File: src/rtl/tnn_quant_pkg.sv
// rtl/tnn_quant_pkg.sv - shared constants, operand vector type and default thresholds for the feature quantizer
package tnn_quant_pkg;

    localparam int N_FEAT = 3;
    localparam int N_THR  = 7;
    localparam int Q_W    = 3;

    typedef struct packed {
        logic [Q_W-1:0] a;
        logic [Q_W-1:0] b;
        logic [Q_W-1:0] c;
    } opvec_t;

    // Evenly spaced thresholds at 1/8 .. 7/8 of the feature range.
    function automatic logic [31:0] default_thr(input int k, input int feat_w);
        return 32'((k + 1) << (feat_w - 3));
    endfunction

endpackage

File: src/rtl/tnn_thermo_count.sv
// rtl/tnn_thermo_count.sv - counts how many of N_THR thresholds a value meets
module tnn_thermo_count
    import tnn_quant_pkg::*;
#(
    parameter int W = 12
) (
    input  logic [W-1:0]       value_i,
    input  logic [N_THR*W-1:0] thr_i,
    output logic [Q_W-1:0]     count_o
);

    always_comb begin
        count_o = '0;
        for (int k = 0; k < N_THR; k++) begin
            count_o = count_o + Q_W'(value_i >= thr_i[k*W +: W]);
        end
    end

endmodule

File: src/rtl/tnn_feature_quantizer.sv
// rtl/tnn_feature_quantizer.sv - quantizes a serial feature stream into 3x3-bit operand vectors; TNN_QUANT_THR_LOAD_EN adds writable thresholds
module tnn_feature_quantizer
    import tnn_quant_pkg::*;
#(
    parameter int FEAT_W = 12,
    parameter int DROP_W = 8
) (
    input  logic              clk,
    input  logic              rst,
    input  logic              in_valid,
    output logic              in_ready,
    input  logic [FEAT_W-1:0] in_data,
    input  logic              in_first,
    output logic              out_valid,
    input  logic              out_ready,
    output logic [Q_W-1:0]    input_a,
    output logic [Q_W-1:0]    input_b,
    output logic [Q_W-1:0]    input_c,
    output logic [DROP_W-1:0] drop_cnt
`ifdef TNN_QUANT_THR_LOAD_EN
    ,
    input  logic              thr_we,
    input  logic [1:0]        thr_feat,
    input  logic [2:0]        thr_idx,
    input  logic [FEAT_W-1:0] thr_data
`endif
);

    logic [1:0]              idx_q, idx_d;
    logic [Q_W-1:0]          pa_q, pa_d, pb_q, pb_d;
    opvec_t                  vec_q, vec_d;
    logic                    out_valid_q, out_valid_d;
    logic [DROP_W-1:0]       drop_q, drop_d;
    logic [1:0]              pos;
    logic                    accept;
    logic [Q_W-1:0]          q;
    logic [N_THR*FEAT_W-1:0] thr_sel;

    assign in_ready = !(idx_q == 2'd2 && out_valid_q && !out_ready);
    assign accept   = in_valid && in_ready;
    assign pos      = in_first ? 2'd0 : idx_q;

`ifdef TNN_QUANT_THR_LOAD_EN
    logic [FEAT_W-1:0] thr_q [N_FEAT][N_THR];

    always_ff @(posedge clk) begin
        if (rst) begin
            for (int f = 0; f < N_FEAT; f++) begin
                for (int k = 0; k < N_THR; k++) begin
                    thr_q[f][k] <= FEAT_W'(default_thr(k, FEAT_W));
                end
            end
        end else if (thr_we && thr_feat < 2'(N_FEAT) && thr_idx < 3'(N_THR)) begin
            thr_q[thr_feat][thr_idx] <= thr_data;
        end
    end

    always_comb begin
        thr_sel = '0;
        for (int k = 0; k < N_THR; k++) begin
            thr_sel[k*FEAT_W +: FEAT_W] = thr_q[pos][k];
        end
    end
`else
    // All features share the same constant set, so pos does not affect the compare.
    always_comb begin
        thr_sel = '0;
        for (int k = 0; k < N_THR; k++) begin
            thr_sel[k*FEAT_W +: FEAT_W] = FEAT_W'(default_thr(k, FEAT_W));
        end
    end
`endif

    tnn_thermo_count #(.W(FEAT_W)) u_count (
        .value_i (in_data),
        .thr_i   (thr_sel),
        .count_o (q)
    );

    always_comb begin
        idx_d       = idx_q;
        pa_d        = pa_q;
        pb_d        = pb_q;
        vec_d       = vec_q;
        drop_d      = drop_q;
        out_valid_d = out_valid_q && !out_ready;
        if (accept) begin
            if (in_first && idx_q != 2'd0 && drop_q != '1) begin
                drop_d = drop_q + 1'b1;
            end
            case (pos)
                2'd0: begin
                    pa_d  = q;
                    idx_d = 2'd1;
                end
                2'd1: begin
                    pb_d  = q;
                    idx_d = 2'd2;
                end
                default: begin
                    // A load in the same cycle as a consume keeps out_valid high.
                    vec_d       = {pa_q, pb_q, q};
                    out_valid_d = 1'b1;
                    idx_d       = 2'd0;
                end
            endcase
        end
    end

    always_ff @(posedge clk) begin
        if (rst) begin
            idx_q       <= '0;
            pa_q        <= '0;
            pb_q        <= '0;
            vec_q       <= '0;
            out_valid_q <= 1'b0;
            drop_q      <= '0;
        end else begin
            idx_q       <= idx_d;
            pa_q        <= pa_d;
            pb_q        <= pb_d;
            vec_q       <= vec_d;
            out_valid_q <= out_valid_d;
            drop_q      <= drop_d;
        end
    end

    assign out_valid = out_valid_q;
    assign input_a   = vec_q.a;
    assign input_b   = vec_q.b;
    assign input_c   = vec_q.c;
    assign drop_cnt  = drop_q;

endmodule
File: config.mk
export PLATFORM = asap7
export DESIGN_NAME = tnn_feature_quantizer
export DESIGN_NICKNAME = d
export VERILOG_FILES = /design/src/rtl/tnn_quant_pkg.sv /design/src/rtl/tnn_thermo_count.sv /design/src/rtl/tnn_feature_quantizer.sv
export SDC_FILE = /design/constraint.sdc
export NUM_CORES = 1
export LEC_CHECK = 0
export BUFFER_PORTS_ARGS = -buffer_cell BUFx2_ASAP7_75t_R
export CORE_MARGIN = 2
export CORE_UTILIZATION = 45
export CORNER = TC
export CTS_BUF_LIST = BUFx4_ASAP7_75t_R BUFx8_ASAP7_75t_R
export CTS_CLUSTER_DIAMETER = 15
export DETAILED_ROUTE_END_ITERATION = 12
export GPL_TIMING_DRIVEN = 0
export PLACE_DENSITY_LB_ADDON = 0.15
export SLEW_MARGIN = 20
export SYNTH_ARGS = -nofsm -noshare
export SYNTH_HDL_FRONTEND = slang
export SYNTH_SLANG_ARGS = --single-unit
File: constraint.sdc
# times in ps, capacitances in fF
create_clock -name clk -period 270 [get_ports clk]
set_input_delay 27 -clock clk [delete_from_list [all_inputs] [get_ports clk]]
set_output_delay 27 -clock clk [all_outputs]
set_load 2 [all_outputs]
File: asap7_excerpts/config.mk
# From asap7/config.mk (excerpt)
# The design's config.mk overrides what is set with ?=.
export DONT_USE_CELLS          = *x1p*_ASAP7* *xp*_ASAP7*
export DONT_USE_CELLS          += SDF* ICG*
export IO_PLACER_H             ?= M4
export IO_PLACER_V             ?= M5
export PLACE_DENSITY ?= 0.60
export MIN_ROUTING_LAYER       ?= M2
export MIN_CLK_ROUTING_LAYER   ?= M4
export MAX_ROUTING_LAYER       ?= M7
File: asap7_excerpts/tech.lef
# From asap7/lef/asap7_tech_1x_201209.lef (excerpt)
LAYER M1
  TYPE ROUTING ;
  DIRECTION VERTICAL ;
  PITCH 0.036 ;
  WIDTH 0.018 ;
END M1
LAYER M2
  TYPE ROUTING ;
  DIRECTION HORIZONTAL ;
  WIDTH 0.018 ;
  PITCH 0.045 0.036 ;
END M2
LAYER M3
  TYPE ROUTING ;
  DIRECTION VERTICAL ;
  PITCH 0.036 ;
  WIDTH 0.018 ;
END M3
LAYER M4
  TYPE ROUTING ;
  DIRECTION HORIZONTAL ;
  PITCH 0.048 ;
  WIDTH 0.024 ;
END M4
LAYER M5
  TYPE ROUTING ;
  DIRECTION VERTICAL ;
  PITCH 0.048 ;
  WIDTH 0.024 ;
END M5
LAYER M6
  TYPE ROUTING ;
  DIRECTION HORIZONTAL ;
  PITCH 0.064 ;
  WIDTH 0.032 ;
END M6
LAYER M7
  TYPE ROUTING ;
  DIRECTION VERTICAL ;
  PITCH 0.064 ;
  WIDTH 0.032 ;
  TYPE ROUTING ;
  DIRECTION VERTICAL ;
END M7
# From asap7/lef/asap7sc7p5t_28_R_1x_220121a.lef (excerpt)
SITE asap7sc7p5t
  CLASS CORE ;
  SIZE 0.054 BY 0.270 ;
END asap7sc7p5t
File: asap7_excerpts/setRC.tcl
# From asap7/setRC.tcl (excerpt)
# Resistance in kohm and capacitance in fF, per um of wire. Final timing uses extracted values instead.
set_layer_rc -layer M2 -resistance 4.62311E-02 -capacitance 1.84542E-01
set_layer_rc -layer M3 -resistance 3.63251E-02 -capacitance 1.53955E-01
set_layer_rc -layer M4 -resistance 2.03083E-02 -capacitance 1.89434E-01
set_layer_rc -layer M5 -resistance 1.93005E-02 -capacitance 1.71593E-01
set_layer_rc -layer M6 -resistance 1.18619E-02 -capacitance 1.76146E-01
set_layer_rc -layer M7 -resistance 1.25311E-02 -capacitance 1.47030E-01
set_wire_rc -signal -resistance 3.23151E-02 -capacitance 1.73323E-01
set_wire_rc -clock -resistance 5.13971E-02 -capacitance 1.44549E-01
File: asap7_excerpts/cells.lib
/* Parts of the Liberty data used for synthesis and timing (excerpt, values as in the source). It
   holds, for a selection of cell families, the type with the most instances after synthesis of the
   first run. Some cells of the worst setup path after layout of the first run are included. Some of
   that path's arcs have their delay table, with only the index points near the path's slews and
   loads. Units and nominal conditions, the same in each file, are given once. Everything else is
   left out. */
/* asap7/lib/NLDM/asap7sc7p5t_INVBUF_RVT_TT_nldm_220122.lib.gz */
library (asap7sc7p5t_INVBUF_RVT_TT_nldm_211120) {
  delay_model : table_lookup;
  capacitive_load_unit (1,ff);
  leakage_power_unit : "1pW";
  time_unit : "1ps";
  voltage_unit : "1V";
  nom_temperature : 25;
  nom_voltage : 0.7;
  operating_conditions (PVT_0P7V_25C) {
    process : 1;
    temperature : 25;
    voltage : 0.7;
  }
  lu_table_template (delay_template_7x7_x1) {
    variable_1 : input_net_transition;
    variable_2 : total_output_net_capacitance;
  }
  cell (BUFx2_ASAP7_75t_R) {
    area : 0.0729;
    pin (Y) {
      direction : output;
      function : "A";
      max_capacitance : 92.16;
      timing () {
        related_pin : "A";
        timing_sense : positive_unate;
        timing_type : combinational;
        cell_fall (delay_template_7x7_x1) {
          index_1 ("20, 40");
          index_2 ("1.44, 2.88");
          values ( \
            "23.8343, 26.8191", \
            "30.2713, 33.4216" \
          );
        }
      }
    }
    pin (A) {
      direction : input;
      capacitance : 0.534279;
    }
  }
  cell (BUFx4f_ASAP7_75t_R) {
    area : 0.11664;
    pin (Y) {
      direction : output;
      function : "A";
      max_capacitance : 184.32;
      timing () {
        related_pin : "A";
        timing_sense : positive_unate;
        timing_type : combinational;
        cell_fall (delay_template_7x7_x1) {
          index_1 ("10, 20");
          index_2 ("5.76, 11.52");
          values ( \
            "22.2991, 27.5197", \
            "25.9408, 31.1485" \
          );
        }
      }
    }
    pin (A) {
      direction : input;
      capacitance : 1.00419;
    }
  }
  cell (INVx1_ASAP7_75t_R) {
    area : 0.04374;
    leakage_power () {
      value : 51.1588;
    }
    pin (Y) {
      direction : output;
      function : "!A";
      max_capacitance : 46.08;
    }
    pin (A) {
      direction : input;
      capacitance : 0.619928;
    }
  }
  cell (INVx2_ASAP7_75t_R) {
    area : 0.05832;
    pin (Y) {
      direction : output;
      function : "!A";
      max_capacitance : 92.16;
      timing () {
        related_pin : "A";
        timing_sense : negative_unate;
        timing_type : combinational;
        cell_fall (delay_template_7x7_x1) {
          index_1 ("20, 40, 80");
          index_2 ("1.44, 2.88");
          values ( \
            "9.59509, 12.9774", \
            "12.5998, 17.2747", \
            "16.4394, 22.9061" \
          );
        }
      }
    }
    pin (A) {
      direction : input;
      capacitance : 1.19281;
    }
  }
}
/* asap7/lib/NLDM/asap7sc7p5t_OA_RVT_TT_nldm_211120.lib.gz */
library (asap7sc7p5t_OA_RVT_TT_nldm_211120) {
  cell (OA211x2_ASAP7_75t_R) {
    area : 0.11664;
    leakage_power () {
      value : 158.446;
    }
    pin (Y) {
      direction : output;
      function : "(A1 * B * C) + (A2 * B * C)";
      max_capacitance : 92.16;
    }
    pin (A1) {
      direction : input;
      capacitance : 0.488092;
    }
    pin (A2) {
      direction : input;
      capacitance : 0.516908;
    }
    pin (B) {
      direction : input;
      capacitance : 0.393812;
    }
    pin (C) {
      direction : input;
      capacitance : 0.404454;
    }
  }
}
/* asap7/lib/NLDM/asap7sc7p5t_SEQ_RVT_TT_nldm_220123.lib */
library (asap7sc7p5t_SEQ_RVT_TT_nldm_220123) {
  lu_table_template (delay_template_7x7) {
    variable_1 : input_net_transition;
    variable_2 : total_output_net_capacitance;
  }
  cell (DFFHQNx1_ASAP7_75t_R) {
    area : 0.2916;
    leakage_power () {
      value : 229.737;
    }
    pin (QN) {
      direction : output;
      function : "IQN";
      max_capacitance : 46.08;
      timing () {
        related_pin : "CLK";
        timing_sense : non_unate;
        timing_type : rising_edge;
        cell_rise (delay_template_7x7) {
          index_1 ("20, 40");
          index_2 ("1.44, 2.88, 5.76, 11.52");
          values ( \
            "56.7494, 64.6866, 77.9935, 101.628", \
            "62.1524, 70.0953, 83.3979, 107.046" \
          );
        }
      }
    }
    pin (CLK) {
      direction : input;
      capacitance : 0.474736;
    }
    pin (D) {
      direction : input;
      capacitance : 0.558822;
    }
    ff (IQN,IQNN) {
      clocked_on : "CLK";
      next_state : "!D";
    }
  }
}
/* asap7/lib/NLDM/asap7sc7p5t_SIMPLE_RVT_TT_nldm_211120.lib.gz */
library (asap7sc7p5t_SIMPLE_RVT_TT_nldm_211120) {
  lu_table_template (delay_template_7x7_x1) {
    variable_1 : input_net_transition;
    variable_2 : total_output_net_capacitance;
  }
  cell (NAND2x1_ASAP7_75t_R) {
    area : 0.08748;
    leakage_power () {
      value : 91.2355;
    }
    pin (Y) {
      direction : output;
      function : "(!A) + (!B)";
      max_capacitance : 46.08;
    }
    pin (A) {
      direction : input;
      capacitance : 0.990183;
    }
    pin (B) {
      direction : input;
      capacitance : 0.990331;
    }
  }
  cell (OR4x1_ASAP7_75t_R) {
    area : 0.10206;
    pin (Y) {
      direction : output;
      function : "(A) + (B) + (C) + (D)";
      max_capacitance : 46.08;
      timing () {
        related_pin : "A";
        timing_sense : positive_unate;
        timing_type : combinational;
        cell_fall (delay_template_7x7_x1) {
          index_1 ("10, 20");
          index_2 ("0.72, 1.44, 2.88");
          values ( \
            "32.5444, 36.6141, 43.2247", \
            "34.8746, 38.9533, 45.5377" \
          );
        }
      }
    }
    pin (A) {
      direction : input;
      capacitance : 0.596175;
    }
    pin (B) {
      direction : input;
      capacitance : 0.551855;
    }
    pin (C) {
      direction : input;
      capacitance : 0.547777;
    }
    pin (D) {
      direction : input;
      capacitance : 0.567232;
    }
  }
}
# After elaboration in Yosys (flattened, before gate mapping)
# Index checks and enable logic that the tools add are counted.
dict set report op_classes {
  mux 4
  eq_ne 3
  bitwise_logic 1
  reduce_logical 15
  n_addsub 7
  n_lt_le_gt_ge 7
}
# cell count
set ops {}
lappend ops {{12-bit >= comparator, second input constant} 4}
lappend ops {{12-bit by 11-bit >= comparator with 1-bit output, second input constant} 2}
lappend ops {{3-bit by 1-bit adder with 3-bit output} 5}
lappend ops {{12-bit by 10-bit >= comparator with 1-bit output, second input constant} 1}
lappend ops {{8-bit by 1-bit adder with 8-bit output, second input constant} 1}
lappend ops {{8-bit inequality test, second input constant} 1}
lappend ops {{2-bit AND reduction} 4}
lappend ops {{1-bit logical AND} 6}
lappend ops {{2-bit one-hot mux with 2 select lines} 1}
lappend ops {{1-bit by 1-bit adder with 2-bit output} 1}
lappend ops {{2-bit by 1-bit equality test with 1-bit output, second input constant} 1}
lappend ops {{2-bit equality test, second input constant} 1}
lappend ops {{1-bit logical NOT} 2}
lappend ops {{2-bit logical NOT} 1}
lappend ops {{1-bit two-way mux} 2}
lappend ops {{2-bit two-way mux} 1}
lappend ops {{2-bit nonzero test} 1}
lappend ops {{2-bit OR reduction} 1}
lappend ops {{1-bit inverter} 1}
dict set report word_totals {
  input_bits 17
  ff_bits 26
  out_inout_bits 19
}

# Logic depth before layout (Yosys ltp)
# Gate-level depths: netlist of the first run.
dict set report depth {
  ltp_word 7
  ltp_mapped 6
  depth_no_buf 5
}

# Cells and area by module
# From an unflattened synthesis of the first run, not the netlist that was laid out.
dict set report unflattened {
  cells_unflattened 384
  area_unflattened_um2 44.819
}
# mod seq_area_each_um2 area_each_um2 cells_per_inst instances
set by_module_without_submodules {}
lappend by_module_without_submodules {tnn_thermo_count 0.000 26.856 245 1}
lappend by_module_without_submodules {tnn_feature_quantizer 7.582 17.963 139 1}

# Worst setup path after synthesis of the first run
# OpenSTA, ideal clock, no wires.
dict set report synth_timing {
  path_type {reg2reg}
  start {register drop_q[2] (netlist: drop_cnt[2])}
  end {register drop_q[3] (netlist: drop_cnt[3])}
  path_stages_with_launch 6
  arrival_time_ps 213.4
  setup_time_ps 20.2
  setup_slack_ps 36.4
  path_buffers 0
  synth_period_minus_slack_ps 233.6
  path_cell_list {DFFHQNx1 OR4x1 OR5x1 AND3x2 NAND2x1 AND3x2}
}
dict set report synth_via {
  elab_chain_len 3
}
# element line
set synth_rtl {}
lappend synth_rtl {{start, declared} tnn_feature_quantizer.sv:33} ;# logic [DROP_W-1:0] drop_q, drop_d;
lappend synth_rtl {{start signal, assigned} tnn_feature_quantizer.sv:124} ;# drop_q <= drop_d;
lappend synth_rtl {{branches (longest 3 deep; another with 8-bit by 1-bit adder with 8-bit output)} n/a}
# Parallel ways; which one is timed is not known.
# A chain may end at the register's enable or synchronous reset.

# Worst setup path after layout of the first run
dict set report layout_timing {
  start {register idx_q[0]}
  end {output in_ready}
}
dict set report layout_via {
  elab_chain_len 4
}
# element line
set layout_rtl {}
lappend layout_rtl {{start, declared} tnn_feature_quantizer.sv:29} ;# logic [1:0] idx_q, idx_d;
lappend layout_rtl {{start signal, assigned} tnn_feature_quantizer.sv:119} ;# idx_q <= idx_d;
lappend layout_rtl {{2-bit equality test} tnn_feature_quantizer.sv:39} ;# assign in_ready = !(idx_q == 2'd2 && out_valid_q && !out_ready);
lappend layout_rtl {{1-bit logical AND (2 in series)} tnn_feature_quantizer.sv:39}
lappend layout_rtl {{1-bit logical NOT} tnn_feature_quantizer.sv:39}
lappend layout_rtl {{end, declared} tnn_feature_quantizer.sv:11} ;# output logic in_ready,
# No other way between the ends.

# Cells and area after synthesis of the first run, for the excerpt's cell types
# cell_type count area_um2
set synth_cell_usage {}
lappend synth_cell_usage {DFFHQNx1 26 7.582}
lappend synth_cell_usage {INVx1 22 0.962}
lappend synth_cell_usage {OA211x2 17 1.983}
lappend synth_cell_usage {NAND2x1 14 1.225}
lappend synth_cell_usage {OR4x1 4 0.408}
lappend synth_cell_usage {BUFx2 4 0.292}
lappend synth_cell_usage {BUFx4f 1 0.117}
lappend synth_cell_usage {INVx2 1 0.058}
lappend synth_cell_usage {{other types (17)} 40 4.345}
lappend synth_cell_usage {{all cells} 129 16.971}

# Slew, load and delay along the final worst setup path of the first run
# With extracted wires. A load is pins plus wire; the timer also models wire resistance, so a delay can differ from the table's value at that load.
dict set report layout_launch {
  path_type {reg2out}
  launch_clock_arrival_ps 53.0
}
# cell_type pins edges wire_delay_in_ps input_transition_ps output_load_fF arc_delay_ps
set layout_arcs {}
lappend layout_arcs {DFFHQNx1 CLK->QN rise->rise 0.0 25.4 4.93 75.4}
lappend layout_arcs {INVx2 A->Y rise->fall 0.4 56.0 1.24 13.4}
lappend layout_arcs {OR4x1 A->Y fall->fall 0.0 15.0 1.03 35.4}
lappend layout_arcs {BUFx4f A->Y fall->fall 0.1 16.3 8.16 26.2}
lappend layout_arcs {BUFx2 A->Y fall->fall 1.2 20.0 2.17 25.2}
dict set report layout_path_end {
  arrival_time_ps 230.6
  required_time_ps 243.0
  setup_slack_ps 12.4
}

==> metrics, run 1 <==
Worst-Skew Late Latency=53 ps; Most Used Layer, Global Route=M2; TritonRoute pass-1 iters=3; Max IR drop VDD=2.78 mV; Num CTS Buffers=3; setup TNS=0 ps; vias in the first global route=1,072; wire per inst=1.52 um; worst min path class=in2reg; M2 Use GR=0.0890; post-DR vias/cell=5.74; Hold Path Sink=pb_q[0]$_SDFFE_PP0P_; reg2reg setup slack=33 ps; M4 wire len=27 um; Syn Std Cell Area=17.0 um^2; pins over their slew limit=0; XOR/XNOR share of the synthesized area=0.0103; RSZ-0062 raised after global routing=no; Final Critical Period=258 ps; top cells by area, synth=DFFHQNx1, OA211x2, NAND2x1, INVx1, AND3x2; Initial Utilization=0.472; vias post-DR=1,160; crit-path max FO=7; Synth area leader=DFFHQNx1; Top FF cell, synth=DFFHQNx1; Max-Cap Viols=0; Post-CTS Hold Buffers=1; FF+latch count, synth=26; placer congestion estimate=0.500; wl on M2=134 um; # fillers=195; share of cells above drive strength 1=0.443; largest family of logic cells by synthesized area=simple AND/OR/NAND/NOR gates; Setup WS pre-CTS=28.6 ps; Post-DP HPWL=248 um; Area Overhead vs Synth=20.5%; setup slack after layout=12.4 ps; All-Layer GR Usage=0.0387; CTS tree=built; I/O pin cnt=36; Pleak=19.6 nW; simple-gate share of the synthesized area=0.233; Worst-path clk slew=25 ps; Nets=177; outcome=finished, final reports clean; CP arrival=231 ps; chip width=10.1 um; CTS H-tree depth=1; synthesized instance count=129; Ys Warns=1; total global routing overflow=0; R2R depth=5; proportion of synthesized chip area in sequential cells=0.447; CTS root buf=BUFx4; count of different cell masters after synthesis=25; Clock Path Buffers=2; hold path depth=2; period utilization=0.954; share of the synthesized area in the top cell type=0.447; # Post-CTS Setup Buffers=0; row cnt=22; largest net degree at the start of global routing=14; final setup fails=0; routed length on M3=131 um; # DRC=0; Setup Skew=2.40 ps; PD cells=9210 nW/um^2; Max Fclk=3880 MHz; port bufs=25; startpoint types=flop; slew margin rel.=0.746; die footprint=103 um^2; Compound-Gate Fraction of Synth Area=0.217; total wire length=307 um; Setup CP Type=reg2out; Post-CTS Resized=0; Least-Margin Pin Slew=81.3 ps; worst path required time=243 ps; Syn Area/Cell=0.132 um^2; adder-cell share of the synthesized area=0; number of hold violations in the final report=0; RR Endpoint=drop_cnt[3]$_SDFFE_PP0P_; Synth async-reset ratio=0; first-pass GRT wire length=499 um; Post-Synthesis Net Count=146; post-route ant nets=0; M3 GRT Util=0.0665; die height=10.1 um; DR iter-0 viols=20; diode count=0; min-delay src=in_data[9]; CP Launch Point=idx_q[0]$_SDFFE_PP0P_; Placeable Area=35.9 um^2; reg2reg start=drop_cnt[2]$_SDFFE_PP0P_; grt M4 use=0.0189; Clock Sinks=26; Worst Setup End Kind=output port
## per-stage QoR
stage	utilization	instances	hold slack (ps)	power, mW	cell area, um^2
floorplan	-	129	42.0	0.136	17.0
global placement	0.559	198	52.6	0.141	20.1
detailed placement	0.559	198	53.3	0.141	20.1
CTS	0.569	202	5.16	0.189	20.5
global route	0.569	202	3.82	0.193	20.5
finish	0.569	202	5.45	0.188	20.5
## kinds of logic (layout without fill, tap and decap cells)
group / Yosys count / count (layout)
flops: 26 / 26
simple gates: 40 / 40
compound gates: 33 / 33
xor+xnor: 1 / 1
buf+inv: 29 / 58
## synth_stat cells (2+ instances only)
| library cell | instances |
|---|---|
| AND3x2 | 5 |
| AO21x1 | 5 |
| OR4x1 | 4 |
| INVx1 | 22 |
| OR3x1 | 4 |
| BUFx2 | 4 |
| AOI21x1 | 4 |
| OA21x2 | 5 |
| OR2x2 | 3 |
| NOR2x1 | 3 |
| DFFHQNx1 | 26 |
| NAND2x1 | 14 |
| OA211x2 | 17 |
| AND3x1 | 2 |
## registers in the layout (all words and copies together) (netlist names)
| signal | count |
|---|---|
| input_c | 3 |
| pb_q | 3 |
| input_b | 3 |
| idx_q | 2 |
| out_valid | 1 |
| input_a | 3 |
| pa_q | 3 |
| drop_cnt | 8 |
## critical path, stage by stage (launching register included)
cell	delay, ps
DFFHQNx1	75
INVx2	13
OR4x1	35
BUFx4f	26
BUFx2	25
## per-layer routing
metal,vias up,part of all wire
M1,489,-
M5,0,0.042
M4,15,0.088
M2,604,0.44
M6,0,0
M7,-,0
M3,52,0.43
## power by group
part | switching [mW] | internal, mW
clock | 0.0319 | 0.0204
combinational | 0.00875 | 0.00778
sequential | 0.00256 | 0.117
## area by class of cell
class                           instances  area [um^2]  share of cell area
Inverter                               23         1.02              0.0499
Tap cell                               44         1.28              0.0627
Timing Repair Buffer                   26         1.90              0.0927
Buffer                                  6        0.554              0.0271
Multi-Input combinational cell         74         7.81               0.382
Sequential cell                        26         7.58               0.371
Clock buffer                            3        0.306              0.0150
## how the worst max path moves through the flow
stage                                to  depth (start not counted)
2_1_floorplan  drop_cnt[3]$_SDFFE_PP0P_                          5
3_3_place_gp   drop_cnt[3]$_SDFFE_PP0P_                          5
5_1_grt                        in_ready                          4
4_1_cts                        in_ready                          4
6_report                       in_ready                          4
3_5_place_dp   drop_cnt[3]$_SDFFE_PP0P_                          5
## placed cells by master, fill, tap and decap left out
cell type,instances
AND2x2,1
AND3x1,2
AND3x2,5
AND4x2,1
AO21x1,5
AOI211x1,1
AOI21x1,4
BUFx2,30
BUFx4,3
BUFx4f,1
BUFx6f,1
DFFHQNx1,26
INVx1,22
INVx2,1
NAND2x1,14
NAND2x2,1
NAND3x2,1
NOR2x1,3
OA211x2,17
OA21x2,5
OAI21x1,1
OR2x2,3
OR3x1,4
OR4x1,4
OR5x1,1
XNOR2x1,1
Note: power is estimated with default switching activity, not from simulation.
==> run 2, diff against run 1 <==
--- a/config.mk
+++ b/config.mk
@@ -14,7 +14,8 @@
 export DETAILED_ROUTE_END_ITERATION = 12
 export GPL_TIMING_DRIVEN = 0
 export PLACE_DENSITY_LB_ADDON = 0.15
-export SLEW_MARGIN = 20
+export REMOVE_ABC_BUFFERS = 1
+export SLEW_MARGIN = 10
 export SYNTH_ARGS = -nofsm -noshare
 export SYNTH_HDL_FRONTEND = slang
 export SYNTH_SLANG_ARGS = --single-unit
==> run 2 against run 1 <==
Effect of this change: core utilization shrank 0.77 points; maximum frequency is 0.28% lower; combinational power fell by 5%; non-clock buffer count fell by 5; worst hold slack lost 0.95 ps; critical path type unchanged; largest power group unchanged; routed wire length fell by 4.6%; largest cell class unchanged.
==> metrics, run 2 (synthesis results as in run 1) <==
# DRC=0 (unchanged); Max-Cap Viols=0 (unchanged); reg2reg start=drop_cnt[2]$_SDFFE_PP0P_ (unchanged); Max Fclk=3870 MHz (was 3880 MHz); final setup fails=0 (unchanged); worst min path class=in2reg (unchanged); largest net degree at the start of global routing=22 (was 14); Max IR drop VDD=3.78 mV (was 2.78 mV); Post-Route Utilization=0.562 (was 0.569); critical path depth=3 (was 4); Placeable Area=35.9 um^2 (unchanged); PD cells=9980 nW/um^2 (was 9210 nW/um^2); setup TNS=0 ps (unchanged); placer congestion estimate=0.484 (was 0.500); switching share of total power=0.221 (was 0.230); Least-Margin Pin Slew=124 ps (was 81.3 ps); Clock Sinks=26 (unchanged); die height=10.1 um (unchanged); Worst-Skew Late Latency=54 ps (was 53 ps); Nets=172 (was 177); period utilization=0.957 (was 0.954); number of hold violations in the final report=0 (unchanged); CP peak stage delay=73 ps (was 75 ps); setup slack after layout=11.7 ps (was 12.4 ps); Placement Cell Area=19.6 um^2 (was 20.1 um^2); total global routing overflow=0 (unchanged); I/O pin cnt=36 (unchanged); vias in the first global route=1,090 (was 1,072); hold path depth=2 (unchanged); worst path required time=243 ps (about the same); Area Overhead vs Synth=18.9% (was 20.5%); Seq pwr share=0.594 (was 0.634); All-Layer GR Usage=0.0364 (was 0.0387); most common cell after layout, fill and taps aside=BUFx2 (unchanged); Setup Skew=3.01 ps (was 2.40 ps); chip width=10.1 um (unchanged); Worst Setup End Kind=output port (unchanged); startpoint types=flop (unchanged); TritonRoute pass-1 iters=2 (was 3); M4 wire len=25 um (was 27 um); commonest cells after routing, fill and taps aside=BUFx2, DFFHQNx1, INVx1 (unchanged); CTS root buf=BUFx4 (unchanged); # fillers=212 (was 195); RR Endpoint=drop_cnt[3]$_SDFFE_PP0P_ (unchanged); vias post-DR=1,167 (was 1,160); RSZ-0062 raised after global routing=no (unchanged); port bufs=26 (was 25); share of cells above drive strength 1=0.442 (was 0.443); Num CTS Buffers=3 (unchanged); CP arrival=231 ps (about the same); Pleak=19.0 nW (was 19.6 nW); Top delay family on crit path=flip-flops (unchanged); Post-DP HPWL=231 um (was 248 um); max reg flops=8 (unchanged); total wire length=293 um (was 307 um); CP Launch Point=idx_q[0]$_SDFFE_PP0P_ (unchanged); Worst-path clk slew=27 ps (was 25 ps); outcome=finished, final reports clean (unchanged); Finished Cell Area=20.2 um^2 (was 20.5 um^2); DR iter-0 viols=24 (was 20); wl on M2=118 um (was 134 um); combinational power share=0.078 (was 0.088); CTS H-tree depth=1 (unchanged); post-route ant nets=0 (unchanged); Int Power=0.157 mW (was 0.145 mW); Initial Utilization=0.472 (unchanged); worst path bufs/invs=2 (was 3); CTS tree=built (unchanged); routed length on M3=133 um (was 131 um); die footprint=103 um^2 (unchanged); crit-path max FO=7 (unchanged); post-DR vias/cell=5.89 (was 5.74); Hold Slack=4.49 ps (was 5.45 ps); Setup WS pre-CTS=18.3 ps (was 28.6 ps); pins over their slew limit=0 (unchanged); Final Critical Period=258 ps (about the same); Clock Path Buffers=2 (unchanged); Clk pwr share=0.329 (was 0.278); Crit-path slowest cell=DFFHQNx2 (was DFFHQNx1); Setup CP Type=reg2out (unchanged); CP endpoint=in_ready (unchanged); diode count=0 (unchanged); first-pass GRT wire length=479 um (was 499 um); Net Sw Power=0.0445 mW (was 0.0432 mW); row cnt=22 (unchanged); wire per inst=1.48 um (was 1.52 um); R2R depth=5 (unchanged); reg2reg setup slack=31 ps (was 33 ps); slew margin rel.=0.613 (was 0.746); CP Cell Sequence=INVx2 -> OR4x2 -> BUFx2 (was INVx2 -> OR4x1 -> BUFx4f -> BUFx2)
run 2: changes by cell type in the layout (fill, tap and decap cells not counted):
| cell | previous run | this run |
|---|---|---|
| DFFHQNx1 | 26 | 25 |
| OR4x2 | 0 | 1 |
| BUFx6f | 1 | 0 |
| BUFx8 | 0 | 1 |
| OR4x1 | 4 | 3 |
| BUFx4f | 1 | 0 |
| BUFx2 | 30 | 27 |
| DFFHQNx2 | 0 | 1 |
run 2: per-stage QoR:
step           cells  total power [mW]
6_report         198             0.201
2_1_floorplan    123             0.135
5_1_grt          198             0.208
3_3_place_gp     193             0.140
4_1_cts          198             0.202
3_5_place_dp     193             0.140
run 2: routing by layer:
layer  share of wire  global-route usage  up-vias
M5             0.048              0.0145        0
M4             0.085              0.0205       20
M3              0.45              0.0684       51
M7                 0                   0        -
M6                 0                   0        0
M2              0.40              0.0749      615
M1                 -                   -      481
run 2: final cells by class:
cell class	count	area [um^2]	share of cell area
inverters	23	1.02	0.0506
well taps	44	1.28	0.0636
flip-flops and latches	26	7.60	0.376
multi-input cells	74	7.83	0.388
clock buffers	4	0.481	0.0238
repair buffers	27	1.97	0.0975
run 2: worst min-delay path by stage:
stage	start	to	slack [ps]
global route	in_data[11]	pb_q[2]$_SDFFE_PP0P_	3
global placement	rst	idx_q[1]$_SDFFE_PP0P_	52
finish	in_data[11]	pb_q[2]$_SDFFE_PP0P_	4
CTS	in_data[11]	pb_q[2]$_SDFFE_PP0P_	4
floorplan	rst	drop_cnt[7]$_SDFFE_PP0P_	22
detailed placement	rst	drop_cnt[7]$_SDFFE_PP0P_	51
run 2: timing repair:
action,CTS,global route
setup endpoints to repair,1,1
gates resized for setup,1,1
hold endpoints to repair,4,0
setup buffers,0,0
hold buffers,1,0
run 2: power groups by stage:
stage	logic [mW]	registers [mW]	clock network, mW
5_1_grt	0.0167	0.120	0.0711
6_report	0.0157	0.120	0.0662
3_3_place_gp	0.0154	0.124	0
4_1_cts	0.0159	0.120	0.0670
2_1_floorplan	0.0105	0.124	0
3_5_place_dp	0.0155	0.124	0
==> run 3, diff against run 2 <==
==> constraint.sdc (replaced) <==
# times in ps, capacitances in fF
create_clock -name clk -period 220 [get_ports clk]
set_input_delay 22 -clock clk [delete_from_list [all_inputs] [get_ports clk]]
set_output_delay 22 -clock clk [all_outputs]
set_load 2 [all_outputs]
==> run 3 against run 2 <==
Effect of this change: setup slack worse by 17 ps; final cell count is 5.6% higher; count of clock-buffer cells in the layout stayed put; critical path type is now reg2reg; via count is 3.3% higher; clock power is 22% higher; final area is 5.4% higher; clock skew is 0.37 ps lower; highest routed layer unchanged; the flow now finishes with violations (negative setup slack); die area stayed put; first-iteration DRC count is 75% lower; critical endpoint is now drop_cnt[4]$_SDFFE_PP0P_.
==> metrics, run 3 (synthesis results as in run 1) <==
CTS H-tree depth=1 (unchanged); Most Used Layer, Global Route=M2 (unchanged); Clock Path Buffers=2 (unchanged); most used cell, CP=AND3x2; commonest cells after routing, fill and taps aside=BUFx2, DFFHQNx1, INVx1 (unchanged); worst path bufs/invs=2 (unchanged); min-delay src=in_data[10] (was in_data[11]); Max IR drop VDD=4.68 mV (was 3.78 mV); chip width=10.1 um (unchanged); Placeable Area=35.9 um^2 (unchanged); post-DR vias/cell=5.77 (was 5.89); Area Overhead vs Synth=25.3% (was 18.9%); CP arrival=268 ps (was 231 ps); Initial Utilization=0.472 (unchanged); grt M4 use=0.0225 (was 0.0205); post-route ant nets=0 (unchanged); CTS tree=built (unchanged); placer congestion estimate=0.484 (unchanged); reg2reg start=idx_q[0]$_SDFFE_PP0P_ (was drop_cnt[2]$_SDFFE_PP0P_); CP peak stage delay=63 ps (was 73 ps); hold path depth=2 (unchanged); Crit-path slowest cell=DFFHQNx1 (was DFFHQNx2); diode count=0 (unchanged); failing checks=negative setup slack; All-Layer GR Usage=0.0377 (was 0.0364); outcome=complete, but fails checks (was finished, final reports clean); Hold Path Sink=pb_q[1]$_SDFFE_PP0P_ (was pb_q[2]$_SDFFE_PP0P_); Worst Setup End Kind=flop (was output port); Reg area=7.58 um^2 (was 7.60 um^2); share of cells above drive strength 1=0.479 (was 0.442); most common cell after layout, fill and taps aside=BUFx2 (unchanged); Least-Margin Pin Slew=124 ps (about the same); first-pass GRT wire length=496 um (was 479 um); Num CTS Buffers=3 (unchanged); vias post-DR=1,206 (was 1,167); Setup WS pre-CTS=-31.7 ps (was 18.3 ps); largest net degree at the start of global routing=22 (unchanged); I/O pin cnt=36 (unchanged); pins over their slew limit=0 (unchanged); total wire length=310 um (was 293 um); Post-DP HPWL=231 um (unchanged); Setup CP Type=reg2reg (was reg2out); Nets=183 (was 172); Worst-Skew Late Latency=54 ps (about the same); crit-path max FO=6 (was 7); M3 GRT Util=0.0736 (was 0.0684); die height=10.1 um (unchanged); worst min path class=in2reg (unchanged); die footprint=103 um^2 (unchanged); setup TNS=-26.5 ps (was 0 ps); Clock Sinks=26 (unchanged); startpoint types=flop (unchanged); Top delay family on crit path=simple AND/OR/NAND/NOR gates (was flip-flops); number of hold violations in the final report=0 (unchanged); row cnt=22 (unchanged); total global routing overflow=0 (unchanged); # fillers=208 (was 212); PD cells=11,700 nW/um^2 (was 9980 nW/um^2); M2 Use GR=0.0742 (was 0.0749); Post-Route Utilization=0.592 (was 0.562); TritonRoute pass-1 iters=2 (unchanged); R2R depth=6 (was 5); port bufs=26 (unchanged); DR iter-0 viols=6 (was 24); final setup fails=8 (was 0); wire per inst=1.48 um (about the same); worst path required time=263 ps (was 243 ps); total power=0.249 mW (was 0.201 mW); vias in the first global route=1,141 (was 1,090); # DRC=0 (unchanged); reg2reg setup slack=-5 ps (was 31 ps); period utilization=1.02; Worst-path clk slew=26 ps (was 27 ps); RSZ-0062 raised after global routing=yes (was no); Final Critical Period=225 ps; RR Endpoint=drop_cnt[4]$_SDFFE_PP0P_ (was drop_cnt[3]$_SDFFE_PP0P_); Hold Slack=1.67 ps (was 4.49 ps); Setup Skew=2.64 ps (was 3.01 ps); CP Cell Sequence=INVx2 -> OR4x2 -> BUFx6f -> AND3x2 -> NAND2x1 -> AND3x2 (was INVx2 -> OR4x2 -> BUFx2); Multi-input gate area=7.89 um^2 (was 7.83 um^2); Max Fclk=4440 MHz; max reg flops=8 (unchanged); Pleak=21.2 nW (was 19.0 nW); slew margin rel.=0.612 (was 0.613); CTS root buf=BUFx4 (unchanged); setup slack after layout=-5.43 ps (was 11.7 ps); Max-Cap Viols=0 (unchanged)
run 3: cell count changes in the layout (fill, tap and decap cells not counted), sizes merged:
| cell | before | now |
|---|---|---|
| BUF | 31 | 42 |
run 3: worst max-delay path by stage:
stage | end | cells after the start | from
global route | drop_cnt[4]$_SDFFE_PP0P_ | 6 | idx_q[0]$_SDFFE_PP0P_
finish | drop_cnt[4]$_SDFFE_PP0P_ | 6 | idx_q[0]$_SDFFE_PP0P_
floorplan | drop_cnt[5]$_SDFFE_PP0P_ | 5 | idx_q[0]$_SDFFE_PP0P_
global placement | drop_cnt[5]$_SDFFE_PP0P_ | 5 | idx_q[0]$_SDFFE_PP0P_
detailed placement | drop_cnt[5]$_SDFFE_PP0P_ | 5 | idx_q[0]$_SDFFE_PP0P_
CTS | drop_cnt[7]$_SDFFE_PP0P_ | 5 | drop_cnt[3]$_SDFFE_PP0P_
run 3: layout make-up:
| type | instances | area share |
|---|---|---|
| Multi-Input combinational cell | 74 | 0.371 |
| Sequential cell | 26 | 0.356 |
| Timing Repair Buffer | 38 | 0.142 |
| Tap cell | 44 | 0.0603 |
| Inverter | 23 | 0.0480 |
| Clock buffer | 4 | 0.0226 |
run 3: report_power, final:
| group | switching, mW | leakage, nW | internal, mW |
|---|---|---|---|
| Sequential | 0.00286 | 5.73 | 0.143 |
| Clock | 0.0410 | 0.597 | 0.0401 |
| Combinational | 0.0114 | 14.9 | 0.0103 |
| Total | 0.0552 | 21.2 | 0.194 |
run 3: layer usage:
layer	up-vias	routed length (um)
M7	-	0
M3	39	149
M1	503	-
M2	647	124
M4	17	24
M6	0	0
M5	0	11
run 3: through the flow:
stage | instance area, um^2 | instances
global placement | 19.6 | 193
finish | 21.3 | 209
floorplan | 16.4 | 123
detailed placement | 19.6 | 193
global route | 21.3 | 209
CTS | 21.1 | 207
run 3: repair_timing:
action                     4_1_cts  5_1_grt
setup buffers                    7        0
pin swaps                        5        6
gates cloned                     0        1
setup endpoints to repair       23       16
gates resized for setup          2        2
hold buffers                     3        1
hold endpoints to repair         8        1
